--- config.mk ---
export PLATFORM = ihp-sg13g2
export DESIGN_NAME = prog_run_ctrl_flat
export DESIGN_NICKNAME = d
export VERILOG_FILES = /design/src/rtl/prog_run_ctrl_if.sv /design/src/rtl/prog_run_ctrl.sv /design/src/flat_wrapper.sv
export SDC_FILE = /design/constraint.sdc
export NUM_CORES = 1
export LEC_CHECK = 0
export ABC_AREA = 1
export ABC_CLOCK_PERIOD_IN_PS = 3300
export BUFFER_PORTS_ARGS = -buffer_cell sg13g2_buf_2
export CAP_MARGIN = 0
export CORE_ASPECT_RATIO = 0.5
export CORE_MARGIN = 35
export CORE_UTILIZATION = 56
export CTS_CLUSTER_DIAMETER = 30
export CTS_CLUSTER_SIZE = 8
export DETAILED_ROUTE_END_ITERATION = 12
export GPL_ROUTABILITY_DRIVEN = 0
export PLACE_DENSITY = 0.95
export SYNTH_ARGS = -nofsm -noshare
export SYNTH_HDL_FRONTEND = slang
export SYNTH_SLANG_ARGS = --single-unit
--- constraint.sdc ---
create_clock -name clk -period 3.3 [get_ports clk]
set_input_delay 0.66 -clock clk [delete_from_list [all_inputs] [get_ports clk]]
set_output_delay 0.66 -clock clk [all_outputs]
set_load 0.005 [all_outputs]
--- src/rtl/prog_run_ctrl_if.sv ---
// Dump request port of the run controller: one word request per valid/ready transfer.
// sel chooses register file (0) or data memory (1); addr is the word address.
interface prog_run_ctrl_if #(
  parameter int unsigned ADDR_W = 8
);
  logic              valid;
  logic              ready;
  logic              sel;
  logic [ADDR_W-1:0] addr;

  modport master (output valid, output sel, output addr, input ready);
  modport slave  (input valid, input sel, input addr, output ready);
endinterface

--- src/rtl/prog_run_ctrl.sv ---
// Run controller for the single-cycle MIPS top: runs the CPU until the PC passes the program
// end or the cycle budget expires, freezes it, then dumps register file and data memory.
module prog_run_ctrl #(
  parameter int unsigned NUM_INSTR  = 26,
  parameter int unsigned PC_W       = 32,
  parameter int unsigned MAX_CYCLES = 4096,
  parameter int unsigned RF_DEPTH   = 32,
  parameter int unsigned DM_DEPTH   = 256,
  parameter int unsigned ADDR_W     = 8
) (
  input  logic                 clk,
  input  logic                 reset,
  input  logic                 start,
  input  logic [PC_W-1:0]      pc,
  output logic                 cpu_en,
  prog_run_ctrl_if.master      dump,
  output logic                 done,
  output logic                 timeout,
  output logic [31:0]          cycle_count
);

  localparam logic [2:0] StIdle   = 3'd0;
  localparam logic [2:0] StRun    = 3'd1;
  localparam logic [2:0] StDrain  = 3'd2;
  localparam logic [2:0] StDumpRf = 3'd3;
  localparam logic [2:0] StDumpDm = 3'd4;
  localparam logic [2:0] StDone   = 3'd5;

  localparam logic [PC_W-1:0]   EndLimit = PC_W'(NUM_INSTR * 4);
  localparam logic [31:0]       MaxCount = 32'(MAX_CYCLES);
  localparam logic [ADDR_W-1:0] RfLast   = ADDR_W'(RF_DEPTH - 1);
  localparam logic [ADDR_W-1:0] DmLast   = ADDR_W'(DM_DEPTH - 1);

  logic [2:0]        state_q, state_d;
  logic [ADDR_W-1:0] addr_q, addr_d;
  logic [31:0]       count_q, count_d;
  logic              timeout_q, timeout_d;
  logic [31:0]       count_inc;

  assign count_inc = count_q + 32'd1;

  always_comb begin
    state_d   = state_q;
    addr_d    = addr_q;
    count_d   = count_q;
    timeout_d = timeout_q;
    case (state_q)
      StIdle, StDone: begin
        addr_d = '0;
        if (start) begin
          state_d   = StRun;
          count_d   = '0;
          timeout_d = 1'b0;
        end
      end
      StRun: begin
        count_d = count_inc;
        // PC end condition takes priority over the budget on the same edge
        if (pc > EndLimit) begin
          state_d = StDrain;
        end else if (count_inc == MaxCount) begin
          state_d   = StDrain;
          timeout_d = 1'b1;
        end
      end
      StDrain: begin
        state_d = StDumpRf;
        addr_d  = '0;
      end
      StDumpRf: begin
        if (dump.ready) begin
          if (addr_q == RfLast) begin
            state_d = StDumpDm;
            addr_d  = '0;
          end else begin
            addr_d = addr_q + 1'b1;
          end
        end
      end
      StDumpDm: begin
        if (dump.ready) begin
          if (addr_q == DmLast) begin
            state_d = StDone;
            addr_d  = '0;
          end else begin
            addr_d = addr_q + 1'b1;
          end
        end
      end
      default: begin
        state_d = StIdle;
        addr_d  = '0;
      end
    endcase
  end

  always_ff @(posedge clk or posedge reset) begin
    if (reset) begin
      state_q   <= StIdle;
      addr_q    <= '0;
      count_q   <= '0;
      timeout_q <= 1'b0;
    end else begin
      state_q   <= state_d;
      addr_q    <= addr_d;
      count_q   <= count_d;
      timeout_q <= timeout_d;
    end
  end

  // Outputs decode registered state only; no path from pc or ready.
  assign cpu_en      = (state_q == StRun);
  assign dump.valid  = (state_q == StDumpRf) || (state_q == StDumpDm);
  assign dump.sel    = (state_q == StDumpDm);
  assign dump.addr   = addr_q;
  assign done        = (state_q == StDone);
  assign timeout     = timeout_q;
  assign cycle_count = count_q;

endmodule

--- src/flat_wrapper.sv ---
// flat-port wrapper written by rule: the top's interface ports become plain ports
module prog_run_ctrl_flat 
#(
  parameter int unsigned NUM_INSTR  = 26,
  parameter int unsigned PC_W       = 32,
  parameter int unsigned MAX_CYCLES = 4096,
  parameter int unsigned RF_DEPTH   = 32,
  parameter int unsigned DM_DEPTH   = 256,
  parameter int unsigned ADDR_W     = 8
)
  (clk, reset, start, pc, cpu_en, done, timeout, cycle_count, dump_valid, dump_sel, dump_addr, dump_ready);
  prog_run_ctrl_if #(.ADDR_W(ADDR_W)) dump_i ();
  input  logic clk;
  input  logic reset;
  input  logic start;
  input  logic [PC_W-1:0] pc;
  output logic cpu_en;
  output logic done;
  output logic timeout;
  output logic [31:0] cycle_count;
  output wire logic [$bits(dump_i.valid)-1:0] dump_valid;
  output wire logic [$bits(dump_i.sel)-1:0] dump_sel;
  output wire logic [$bits(dump_i.addr)-1:0] dump_addr;
  input wire logic [$bits(dump_i.ready)-1:0] dump_ready;
  assign dump_valid = dump_i.valid;
  assign dump_sel = dump_i.sel;
  assign dump_addr = dump_i.addr;
  assign dump_i.ready = dump_ready;
  prog_run_ctrl #(.NUM_INSTR(NUM_INSTR), .PC_W(PC_W), .MAX_CYCLES(MAX_CYCLES), .RF_DEPTH(RF_DEPTH), .DM_DEPTH(DM_DEPTH), .ADDR_W(ADDR_W)) u_core (.clk(clk), .reset(reset), .start(start), .pc(pc), .cpu_en(cpu_en), .dump(dump_i), .done(done), .timeout(timeout), .cycle_count(cycle_count));
endmodule
==> reports/metrics.cfg, run 1 <==
[status]
status = completed

[sta]
worst_pin_slew_ps = 419
finalSetupViolCount = 0
max-slew-margin-rel = 0.833
setup_tns_ps = 0
period_needed_ps = 2810
drv_fanout = 0
finalMaxSlewViolations = 0
finClkSkew_ps = 8.17
period_share = 0.852
rsz0062_at_grt = false
max_freq_ghz = 0.356
hold_viol = 0

[routing]
drtIter0Drc = 164
drtPass1Iterations = 4
drc = 0
detail-route-antenna-nets = 0
viasPerCell = 6.03
wl_um = 11700
num_vias = 2611
wl_per_cell_um = 27.0

[cells_and_area]
fin_nets = 467
layout-drive-gt1-share = 0.229
final_common_cell = buf_2
antenna_cells = 0
final_cell_mix = buf_2 (80), nand2_1 (76), inv_1 (49)
area_growth_syn_to_layout_pct = 21.2
fillers = 361
design_area_mm2 = 0.00544

[floorplanning]
design.portCount = 81
start_util = 0.588
dieArea_mm2 = 0.0262
rows = 16
die_w_um = 197
taps = 0
die-height_um = 133
core-area_mm2 = 0.00764

[power_and_ir_drop]
peakVddDrop_mv = 8.77
switchingPower_mw = 0.624
switching_share = 0.324
power_density_mw_per_mm2 = 354
seqPwrFrac = 0.549
p_clk_frac = 0.117
leakage_nw = 169
fin_total_pwr_mw = 1.93
p_comb_frac = 0.333
intPower_mw = 1.30

[run]
cap_viol_max_count = 0

[logic_synthesis]
yosysWarnings = 1
synth_top_area_cell = dfrbpq_1
synth.top_cells.by_area = dfrbpq_1 (48%), nand2_1 (12%), o21ai_1 (5.7%), inv_1 (5.5%), nor2_1 (4.9%)
yosysTopAreaCellShare = 0.480
synthCells = 330
ys_seq_area_frac = 0.480
ys_ff_latch = 44
syn_nets = 366
yosysUniqueCellTypes = 26
synth.avg_cell_area_um2 = 13.6
netlist_area_mm2 = 0.00449

[cts]
hold_buffers = 0
cts_max_level = 3
clock_sinks = 44
clk_pin_slew_ps = 50
cts_root_buf = buf_4
cts_resized = 0
cts_tree = done
cts_buffers = 9
clock_latency_ps = 230
cts_setup_buffers = 0
clock_path_buffers = 2

[global_route]
grt_pass1_vias = 2524
antenna_found_initial = 0
grt_max_degree = 9
grt_pass1_wl_um = 17500
grt_usage = 0.0590
grt-ovfl-total = 0

[worst_setup_path]
cp_data_required_time_ps = 3420
arrival_ps = 2930
endpoint_kind = register
path_max_fanout = 7
worst_setup_path_start_kind = register
worst-setup-path-type = reg2reg

[place]
numPortBuffers = 80
place_area_mm2 = 0.00529
dp_hpwl_um = 9770

[min_path]
hp-class = reg2reg

state kept, by name, indices dropped and copies added, names as in the netlist:
register	flops
u_core.state_q	3
u_core.cycle_count	32
u_core.timeout	1
u_core.dump.addr	8
worst max-delay path, cell delays in order, from the launching register on:
cell and delay (ps):
dfrbpq_1 250, nand3_1 210, nor3_2 140, nand4_1 190, nor3_2 140, nand4_1 190
nor2_2 120, nand4_1 220, nor2_2 110, nand2_2 70, nor2_2 120, nand3_1 180
xor2_1 150, nand2_1 70, nor2_1 70, nand3_1 120, nand3_1 120, nand2_2 80
nand2_1 60, nand2_1 50
power groups by stage:
stage | Clock, mW | Combinational [mW] | Sequential [mW]
floorplan | 0 | 0.364 | 1.05
global placement | 0 | 0.611 | 1.06
finish | 0.226 | 0.642 | 1.06
detailed placement | 0 | 0.645 | 1.07
CTS | 0.229 | 0.651 | 1.06
global route | 0.247 | 0.724 | 1.08
logic make-up (layout without fill, tap and decap cells):
family	count (synthesis)	count (layout)	share of synthesized area
buffers and inverters	50	153	0.0627
AOI/OAI and AO/OA	50	50	0.103
DFF	44	44	0.480
and+or+nand+nor	180	180	0.335
xor gates and xnor gates	6	6	0.0194
cells in the mapped netlist:
library cell,n
a22oi_1,1
dfrbpq_1,44
nor3_2,2
nand4_1,6
nand3_1,22
nand3b_1,1
a221oi_1,1
xor2_1,2
or3_1,1
nand2_1,76
o21ai_1,28
nor3_1,17
buf_1,4
and2_1,3
nor2b_2,1
nor4_1,7
inv_2,1
nand2_2,3
nand2b_1,4
xnor2_1,4
nor2_2,3
nor2_1,30
and3_1,1
a21oi_1,20
nor2b_1,3
inv_1,45
layout make-up:
| type | count | area, um^2 | area share |
|---|---|---|---|
| clock inverter | 4 | 21.8 | 0.00400 |
| sequential | 44 | 2160 | 0.396 |
| clock buffer | 9 | 131 | 0.0240 |
| multi-input combinational | 236 | 2050 | 0.377 |
| inverter | 46 | 252 | 0.0464 |
| timing repair buffer | 94 | 827 | 0.152 |
final timing paths:
check,end,cells after the start,slack (ps),start
hold reg to reg,u_core.cycle_count[27]$_DFFE_PP0P_,2,310,u_core.cycle_count[27]$_DFFE_PP0P_
setup / recovery,u_core.state_q[2]$_DFFE_PP0P_,19,490,u_core.cycle_count[0]$_DFFE_PP0P_
max in group asynchronous,u_core.cycle_count[5]$_DFFE_PP0P_,4,2120,reset
setup reg to reg,u_core.state_q[2]$_DFFE_PP0P_,19,490,u_core.cycle_count[0]$_DFFE_PP0P_
min in group asynchronous,u_core.cycle_count[11]$_DFFE_PP0P_,3,870,reset
hold / removal,u_core.cycle_count[27]$_DFFE_PP0P_,2,310,u_core.cycle_count[27]$_DFFE_PP0P_
metrics by stage:
| step | worst slack (ps) | util | hold slack, ps | instances |
|---|---|---|---|---|
| after floorplan | 1040 | - | 275 | 330 |
| after global placement | 809 | 0.692 | 279 | 420 |
| after detailed placement | 566 | 0.692 | 293 | 420 |
| after CTS | 534 | 0.712 | 309 | 433 |
| after global routing | 235 | 0.712 | 338 | 433 |
| final | 488 | 0.712 | 311 | 433 |
per-layer routing:
layer | vias to the layer above | routed length (um) | global-route usage
Metal1 | 1316 | - | -
Metal5 | - | 0 | 0
Metal3 | 94 | 4260 | 0.0780
Metal2 | 1201 | 6900 | 0.168
Metal4 | 0 | 520 | 0
No activity file was read; power rests on OpenSTA's default activity.
==> run 2: changes to the inputs <==
--- a/config.mk
+++ b/config.mk
@@ -6,17 +6,18 @@
 export NUM_CORES = 1
 export LEC_CHECK = 0
 export ABC_AREA = 1
-export ABC_CLOCK_PERIOD_IN_PS = 3300
+export ABC_CLOCK_PERIOD_IN_PS = 2600
 export BUFFER_PORTS_ARGS = -buffer_cell sg13g2_buf_2
 export CAP_MARGIN = 0
 export CORE_ASPECT_RATIO = 0.5
 export CORE_MARGIN = 35
-export CORE_UTILIZATION = 56
+export CORE_UTILIZATION = 32
 export CTS_CLUSTER_DIAMETER = 30
 export CTS_CLUSTER_SIZE = 8
 export DETAILED_ROUTE_END_ITERATION = 12
 export GPL_ROUTABILITY_DRIVEN = 0
-export PLACE_DENSITY = 0.95
+export PLACE_DENSITY = 0.63
+export SLEW_MARGIN = 10
 export SYNTH_ARGS = -nofsm -noshare
 export SYNTH_HDL_FRONTEND = slang
 export SYNTH_SLANG_ARGS = --single-unit
==> constraint.sdc (replaced) <==
create_clock -name clk -period 2.6 [get_ports clk]
set_input_delay 0.52 -clock clk [delete_from_list [all_inputs] [get_ports clk]]
set_output_delay 0.52 -clock clk [all_outputs]
set_load 0.005 [all_outputs]
==> run 2 against run 1 <==
Against the previous run: worst hold slack got worse by 20 ps; clock skew fell by 5.3 ps; count of clock-buffer cells in the layout did not move; core utilization decreased by 28 points; fmax up 12%; critical endpoint is now u_core.state_q[1]$_DFFE_PP0P_; largest cell class unchanged.
==> reports/metrics.cfg, run 2 (synthesized netlist as in run 1, its figures left out) <==
[status]
status = completed

[sta]
period_needed_ps = 2520  ; -293 ps
max_freq_ghz = 0.397  ; +12%
drv_fanout = 0  ; unchanged
max-slew-margin-rel = 0.842  ; +0.00908
finalSetupViolCount = 0  ; unchanged
finalMaxSlewViolations = 0  ; unchanged
rsz0062_at_grt = true
finClkSkew_ps = 2.83  ; -5.35 ps
worst_pin_slew_ps = 396  ; -22.8 ps
hold_viol = 0  ; unchanged
period_share = 0.969  ; +0.117
whs_ps = 291  ; -19.5 ps

[routing]
wl_um = 11300  ; -3.7%
drc = 0  ; unchanged
num_vias = 2481  ; -5.0%
drtPass1Iterations = 4  ; unchanged
drtIter0Drc = 146  ; -11%
wl_per_cell_um = 24.8  ; -7.9%
detail-route-antenna-nets = 0  ; unchanged
viasPerCell = 5.48  ; -9.2%

[floorplanning]
design.portCount = 81  ; unchanged
taps = 0  ; unchanged
core-area_mm2 = 0.0133  ; +74%
dieArea_mm2 = 0.0365  ; +39%
start_util = 0.339  ; -0.249
die_w_um = 237  ; +21%
die-height_um = 154  ; +15%
rows = 21  ; +5

[worst_setup_path]
crit_slowest_cell = dfrbpq_2
worstReg2RegStart = u_core.cycle_count[1]$_DFFE_PP0P_
crit_chain = nand3_1, nor3_2, nand4_1, nor3_2, nand4_1, buf_2, nor2_2, nand4_1, buf_2, nor2_2, nand2_2, nor2_2, buf_2, nand3_1, nand2_1, nand2_1, nor2_1, nand3_1, nand3_1, nand2_2, nand2_1, nand2_1
worst-setup-path-type = reg2reg
cp_data_required_time_ps = 2660  ; -760 ps
worst_setup_path_start_kind = register
max_stage_delay_ps = 200  ; -50 ps
endpoint_kind = register
path_max_fanout = 5  ; -2
arrival_ps = 2580  ; -350 ps
startpoint = u_core.cycle_count[1]$_DFFE_PP0P_

[global_route]
grt_pass1_wl_um = 16500  ; -5.7%
grt_pass1_vias = 2498  ; -1.0%
grt-ovfl-total = 0  ; unchanged
grt_usage = 0.0406  ; -0.0183
antenna_found_initial = 0  ; unchanged
grt_max_degree = 9  ; unchanged

[cells_and_area]
design_area_mm2 = 0.00572  ; +5.1%
final_common_cell = buf_2
fin_nets = 487  ; +4.3%
antenna_cells = 0  ; unchanged
final_cell_mix = buf_2 (84), nand2_1 (71), inv_1 (49)
final_util = 0.431  ; -0.281
area_growth_syn_to_layout_pct = 27.4
largest_reg_flops = 32  ; unchanged
layout-drive-gt1-share = 0.249  ; +0.0208

[place]
place_area_mm2 = 0.00532  ; +0.69%
dp_hpwl_um = 9280  ; -5.0%
numPortBuffers = 80  ; unchanged

[cts]
cts_root_buf = buf_8
clock_sinks = 44  ; unchanged
hold_buffers = 0  ; unchanged
cts_buffers = 9  ; unchanged
cts_max_level = 3  ; unchanged
clock_latency_ps = 170  ; -60 ps
clock_path_buffers = 2  ; unchanged
cts_tree = done
clk_pin_slew_ps = 30  ; -20 ps

[power_and_ir_drop]
power_density_mw_per_mm2 = 455  ; +29%
peakVddDrop_mv = 5.47  ; -38%
leakage_nw = 491  ; +190%
fin_total_pwr_mw = 2.60  ; +35%

[run]
cap_viol_max_count = 0  ; unchanged

[min_path]
hp-class = reg2reg
min-delay-start = u_core.timeout$_DFFE_PP0P_

==> run 2: cell count changes in the layout (fill, tap and decap cells not counted), sizes merged <==
cell / previous run / this run
buf: 103 / 123
==> run 2: stage by stage <==
stage,setup TNS (ps),setup slack (ps),cells
3_3_place_gp,0,83.6,425
5_1_grt,-519,-164,453
6_report,0,81.5,453
4_1_cts,0,17.6,440
2_1_floorplan,0,339,330
3_5_place_dp,-30.6,-16.2,425
==> run 2: final timing paths <==
| path | to | cells after the start | slack (ps) |
|---|---|---|---|
| setup / recovery | u_core.state_q[1]$_DFFE_PP0P_ | 22 | 80 |
| hold / removal | u_core.timeout$_DFFE_PP0P_ | 2 | 290 |
| setup reg to reg | u_core.state_q[1]$_DFFE_PP0P_ | 22 | 80 |
| hold reg to reg | u_core.timeout$_DFFE_PP0P_ | 2 | 290 |
| max in group asynchronous | u_core.cycle_count[24]$_DFFE_PP0P_ | 4 | 1470 |
| min in group asynchronous | u_core.cycle_count[10]$_DFFE_PP0P_ | 2 | 590 |
==> run 2: layer usage <==
layer / routed length (um) / GRT usage / up-vias
Metal1: - / - / 1362
Metal2: 7170 / 0.113 / 1089
Metal3: 3970 / 0.0553 / 30
Metal4: 110 / 0 / 0
Metal5: 0 / 0 / -
==> run 2: worst max-delay path: cells and delay by family, from the launching register on <==
family	cells	cell delay, ps
flip-flops	1	200
buffers and inverters	3	330
AND/OR/NAND/NOR	19	1870
==> run 2: cell type report <==
type	instances	area, um^2
inverters	46	252
multi-input cells	236	2080
repair buffers	114	987
clock buffers	9	212
flip-flops and latches	44	2160
fillers	860	7540
clock inverters	4	21.8
==> run 2: what timing repair did <==
item | 4_1_cts | 5_1_grt
setup endpoints to repair | 3 | 4
pin swaps | 2 | 13
gates resized for setup | 0 | 11
setup buffers | 2 | 13
==> run 2: power by group <==
part / internal, mW / total [mW] / switching [mW]
Clock: 0.259 / 0.434 / 0.175
Sequential: 1.22 / 1.34 / 0.122
Combinational: 0.330 / 0.831 / 0.501
==> run 3: changes to the inputs <==
--- a/config.mk
+++ b/config.mk
@@ -6,17 +6,17 @@
 export NUM_CORES = 1
 export LEC_CHECK = 0
 export ABC_AREA = 1
-export ABC_CLOCK_PERIOD_IN_PS = 2600
+export ABC_CLOCK_PERIOD_IN_PS = 2200
 export BUFFER_PORTS_ARGS = -buffer_cell sg13g2_buf_2
 export CAP_MARGIN = 0
 export CORE_ASPECT_RATIO = 0.5
-export CORE_MARGIN = 35
+export CORE_MARGIN = 25
 export CORE_UTILIZATION = 32
 export CTS_CLUSTER_DIAMETER = 30
 export CTS_CLUSTER_SIZE = 8
 export DETAILED_ROUTE_END_ITERATION = 12
 export GPL_ROUTABILITY_DRIVEN = 0
-export PLACE_DENSITY = 0.63
+export PLACE_DENSITY = 0.66
 export SLEW_MARGIN = 10
 export SYNTH_ARGS = -nofsm -noshare
 export SYNTH_HDL_FRONTEND = slang
==> constraint.sdc (replaced) <==
create_clock -name clk -period 2.2 [get_ports clk]
set_input_delay 0.44 -clock clk [delete_from_list [all_inputs] [get_ports clk]]
set_output_delay 0.44 -clock clk [all_outputs]
set_load 0.005 [all_outputs]
==> run 3 against run 2 <==
Against the previous run: the flow now finishes with violations (setup timing); flip-flop and latch count unchanged; non-clock buffer count up 55; fmax up 3.7%; core utilization up 3.6 points; register-to-register slack worse by 310 ps; worst hold slack worse by 4.1 ps; count of clock-buffer cells in the layout up 3; sequential share of layout area down 2.9 points; die area down 20%; critical path type unchanged; largest power group unchanged; highest routed layer unchanged.
==> reports/metrics.cfg, run 3 (synthesized netlist as in run 1, its figures left out) <==
[status]
status = complete, but fails checks
violations = setup timing

[power_and_ir_drop]
power_density_mw_per_mm2 = 527  ; +16%
seqPwrFrac = 0.483  ; -0.031
peakVddDrop_mv = 5.80  ; +6.0%
intPower_mw = 2.27  ; +26%
switching_share = 0.305  ; -0.00179
switchingPower_mw = 0.994  ; +25%
leakage_nw = 465  ; -5.4%
fin_total_pwr_mw = 3.26  ; +25%
p_clk_frac = 0.165  ; -0.002
p_comb_frac = 0.351  ; +0.032

[worst_setup_path]
worst-setup-path-type = reg2reg
arrival_ps = 2470  ; -110 ps
cpMostUsedCell = buf_1
worst_setup_path_start_kind = register
cp_num_buf_inv = 15  ; +12
cp_data_required_time_ps = 2240  ; -420 ps
cp_top_family = buffers and inverters
regToRegSetupSlack_ps = -230  ; -310 ps
endpoint_kind = register
crit_slowest_cell = dfrbpq_2
max_stage_delay_ps = 190  ; about the same
path_max_fanout = 2  ; -3

[floorplanning]
die_w_um = 217  ; -8.4%
design.portCount = 81  ; unchanged
core-area_mm2 = 0.0133  ; unchanged
rows = 21  ; unchanged
taps = 0  ; unchanged
dieArea_mm2 = 0.0291  ; -20%
start_util = 0.339  ; unchanged
die-height_um = 134  ; -13%

[global_route]
grt_pass1_vias = 2706  ; +8.3%
grt_max_degree = 9  ; unchanged
grt_pass1_wl_um = 17200  ; +4.0%
grt_usage = 0.0521  ; +0.0115
antenna_found_initial = 0  ; unchanged
grt-ovfl-total = 0  ; unchanged

[place]
dp_hpwl_um = 8840  ; -4.8%
numPortBuffers = 80  ; unchanged

[cells_and_area]
multi_input_area_mm2 = 0.00209  ; +0.35%
area_growth_syn_to_layout_pct = 38.0
final_common_cell = buf_2
fillers = 847  ; -1.5%
largest_reg_flops = 32  ; unchanged
final_cell_mix = buf_2 (86), buf_1 (83), nand2_1 (72)
antenna_cells = 0  ; unchanged
layout-drive-gt1-share = 0.235  ; -0.0146
ff_latch_area_mm2 = 0.00216  ; unchanged
fin_nets = 542  ; +11%

[routing]
wl_um = 11200  ; -0.87%
num_vias = 2674  ; +7.8%
wl_per_cell_um = 21.8  ; -12%
drtIter0Drc = 147  ; +0.68%
viasPerCell = 5.23  ; -4.5%
drc = 0  ; unchanged
drtPass1Iterations = 5  ; +1
detail-route-antenna-nets = 0  ; unchanged

[cts]
cts_tree = done
cts_max_level = 3  ; unchanged
clk_pin_slew_ps = 30  ; about the same
cts_root_buf = buf_8
clock_latency_ps = 180  ; about the same
hold_buffers = 0  ; unchanged
clock_path_buffers = 2  ; unchanged
cts_buffers = 9  ; unchanged
clock_sinks = 44  ; unchanged

[sta]
whs_ps = 287  ; -4.09 ps
period_share = 1.10  ; +0.135
finalMaxSlewViolations = 0  ; unchanged
hold_viol = 0  ; unchanged
finClkSkew_ps = 4.38  ; +1.55 ps
max-slew-margin-rel = 0.846  ; +0.00422
finalSetupViolCount = 5  ; +5
drv_fanout = 0  ; unchanged
timing.final.ws_setup_ps = -229  ; -310 ps
period_needed_ps = 2430  ; -89.6 ps
max_freq_ghz = 0.412  ; +3.7%
worst_pin_slew_ps = 386  ; -10.6 ps
rsz0062_at_grt = true

[run]
cap_viol_max_count = 0  ; unchanged

[min_path]
hp-class = reg2reg

-- run 3: power by group through the flow --
stage	clock network, mW	logic, mW	registers (mW)
floorplan	0	0.546	1.57
global placement	0	1.04	1.59
detailed placement	0	1.04	1.59
CTS	0.555	1.15	1.58
global route	0.589	1.30	1.61
finish	0.539	1.15	1.58
-- run 3: what timing repair did --
action / 4_1_cts / 5_1_grt
resized for setup: 14 / 6
pin swaps: 4 / 7
setup buffers: 25 / 6
endpoints found under the setup margin: 4 / 9
-- run 3: per-stage QoR --
stage / setup WS (ps) / std cells / TNS [ps] / cell area, um^2 / util
detailed placement: -256 / 467 / -947 / 5640 / 0.425
global placement: -250 / 467 / -941 / 5640 / 0.425
CTS: -124 / 508 / -481 / 6140 / 0.463
floorplan: -31.1 / 330 / -93.4 / 4490 / -
global route: -409 / 511 / -2050 / 6190 / 0.467
finish: -229 / 511 / -791 / 6190 / 0.467
-- run 3: tightest hold or removal path, stage by stage (launching register included) --
cell and delay (ps):
dfrbpq_1 180, nand2_1 40, o21ai_1 40
-- run 3: per-layer routing --
metal | vias to the layer above | wire, um | track usage
Metal2 | 1167 | 6490 | 0.140
Metal1 | 1477 | - | -
Metal3 | 30 | 4510 | 0.0765
Metal4 | 0 | 154 | 0
Metal5 | - | 0 | 0
-- run 3: worst paths after layout --
path	startpoint	to	cells past startpoint
setup reg to reg	u_core.cycle_count[0]$_DFFE_PP0P_	u_core.cycle_count[16]$_DFFE_PP0P_	25
hold reg to reg	u_core.timeout$_DFFE_PP0P_	u_core.timeout$_DFFE_PP0P_	2
hold / removal	u_core.timeout$_DFFE_PP0P_	u_core.timeout$_DFFE_PP0P_	2
setup / recovery	u_core.cycle_count[0]$_DFFE_PP0P_	u_core.cycle_count[16]$_DFFE_PP0P_	25
min in group asynchronous	reset	u_core.cycle_count[29]$_DFFE_PP0P_	2
max in group asynchronous	reset	u_core.cycle_count[15]$_DFFE_PP0P_	4
-- run 3: area by class of cell --
type,instances,share of cell area
clock buffer,12,0.0378
multi-input combinational,236,0.338
inverter,46,0.0413
sequential,44,0.349
timing repair buffer,169,0.231
clock inverter,4,0.00351
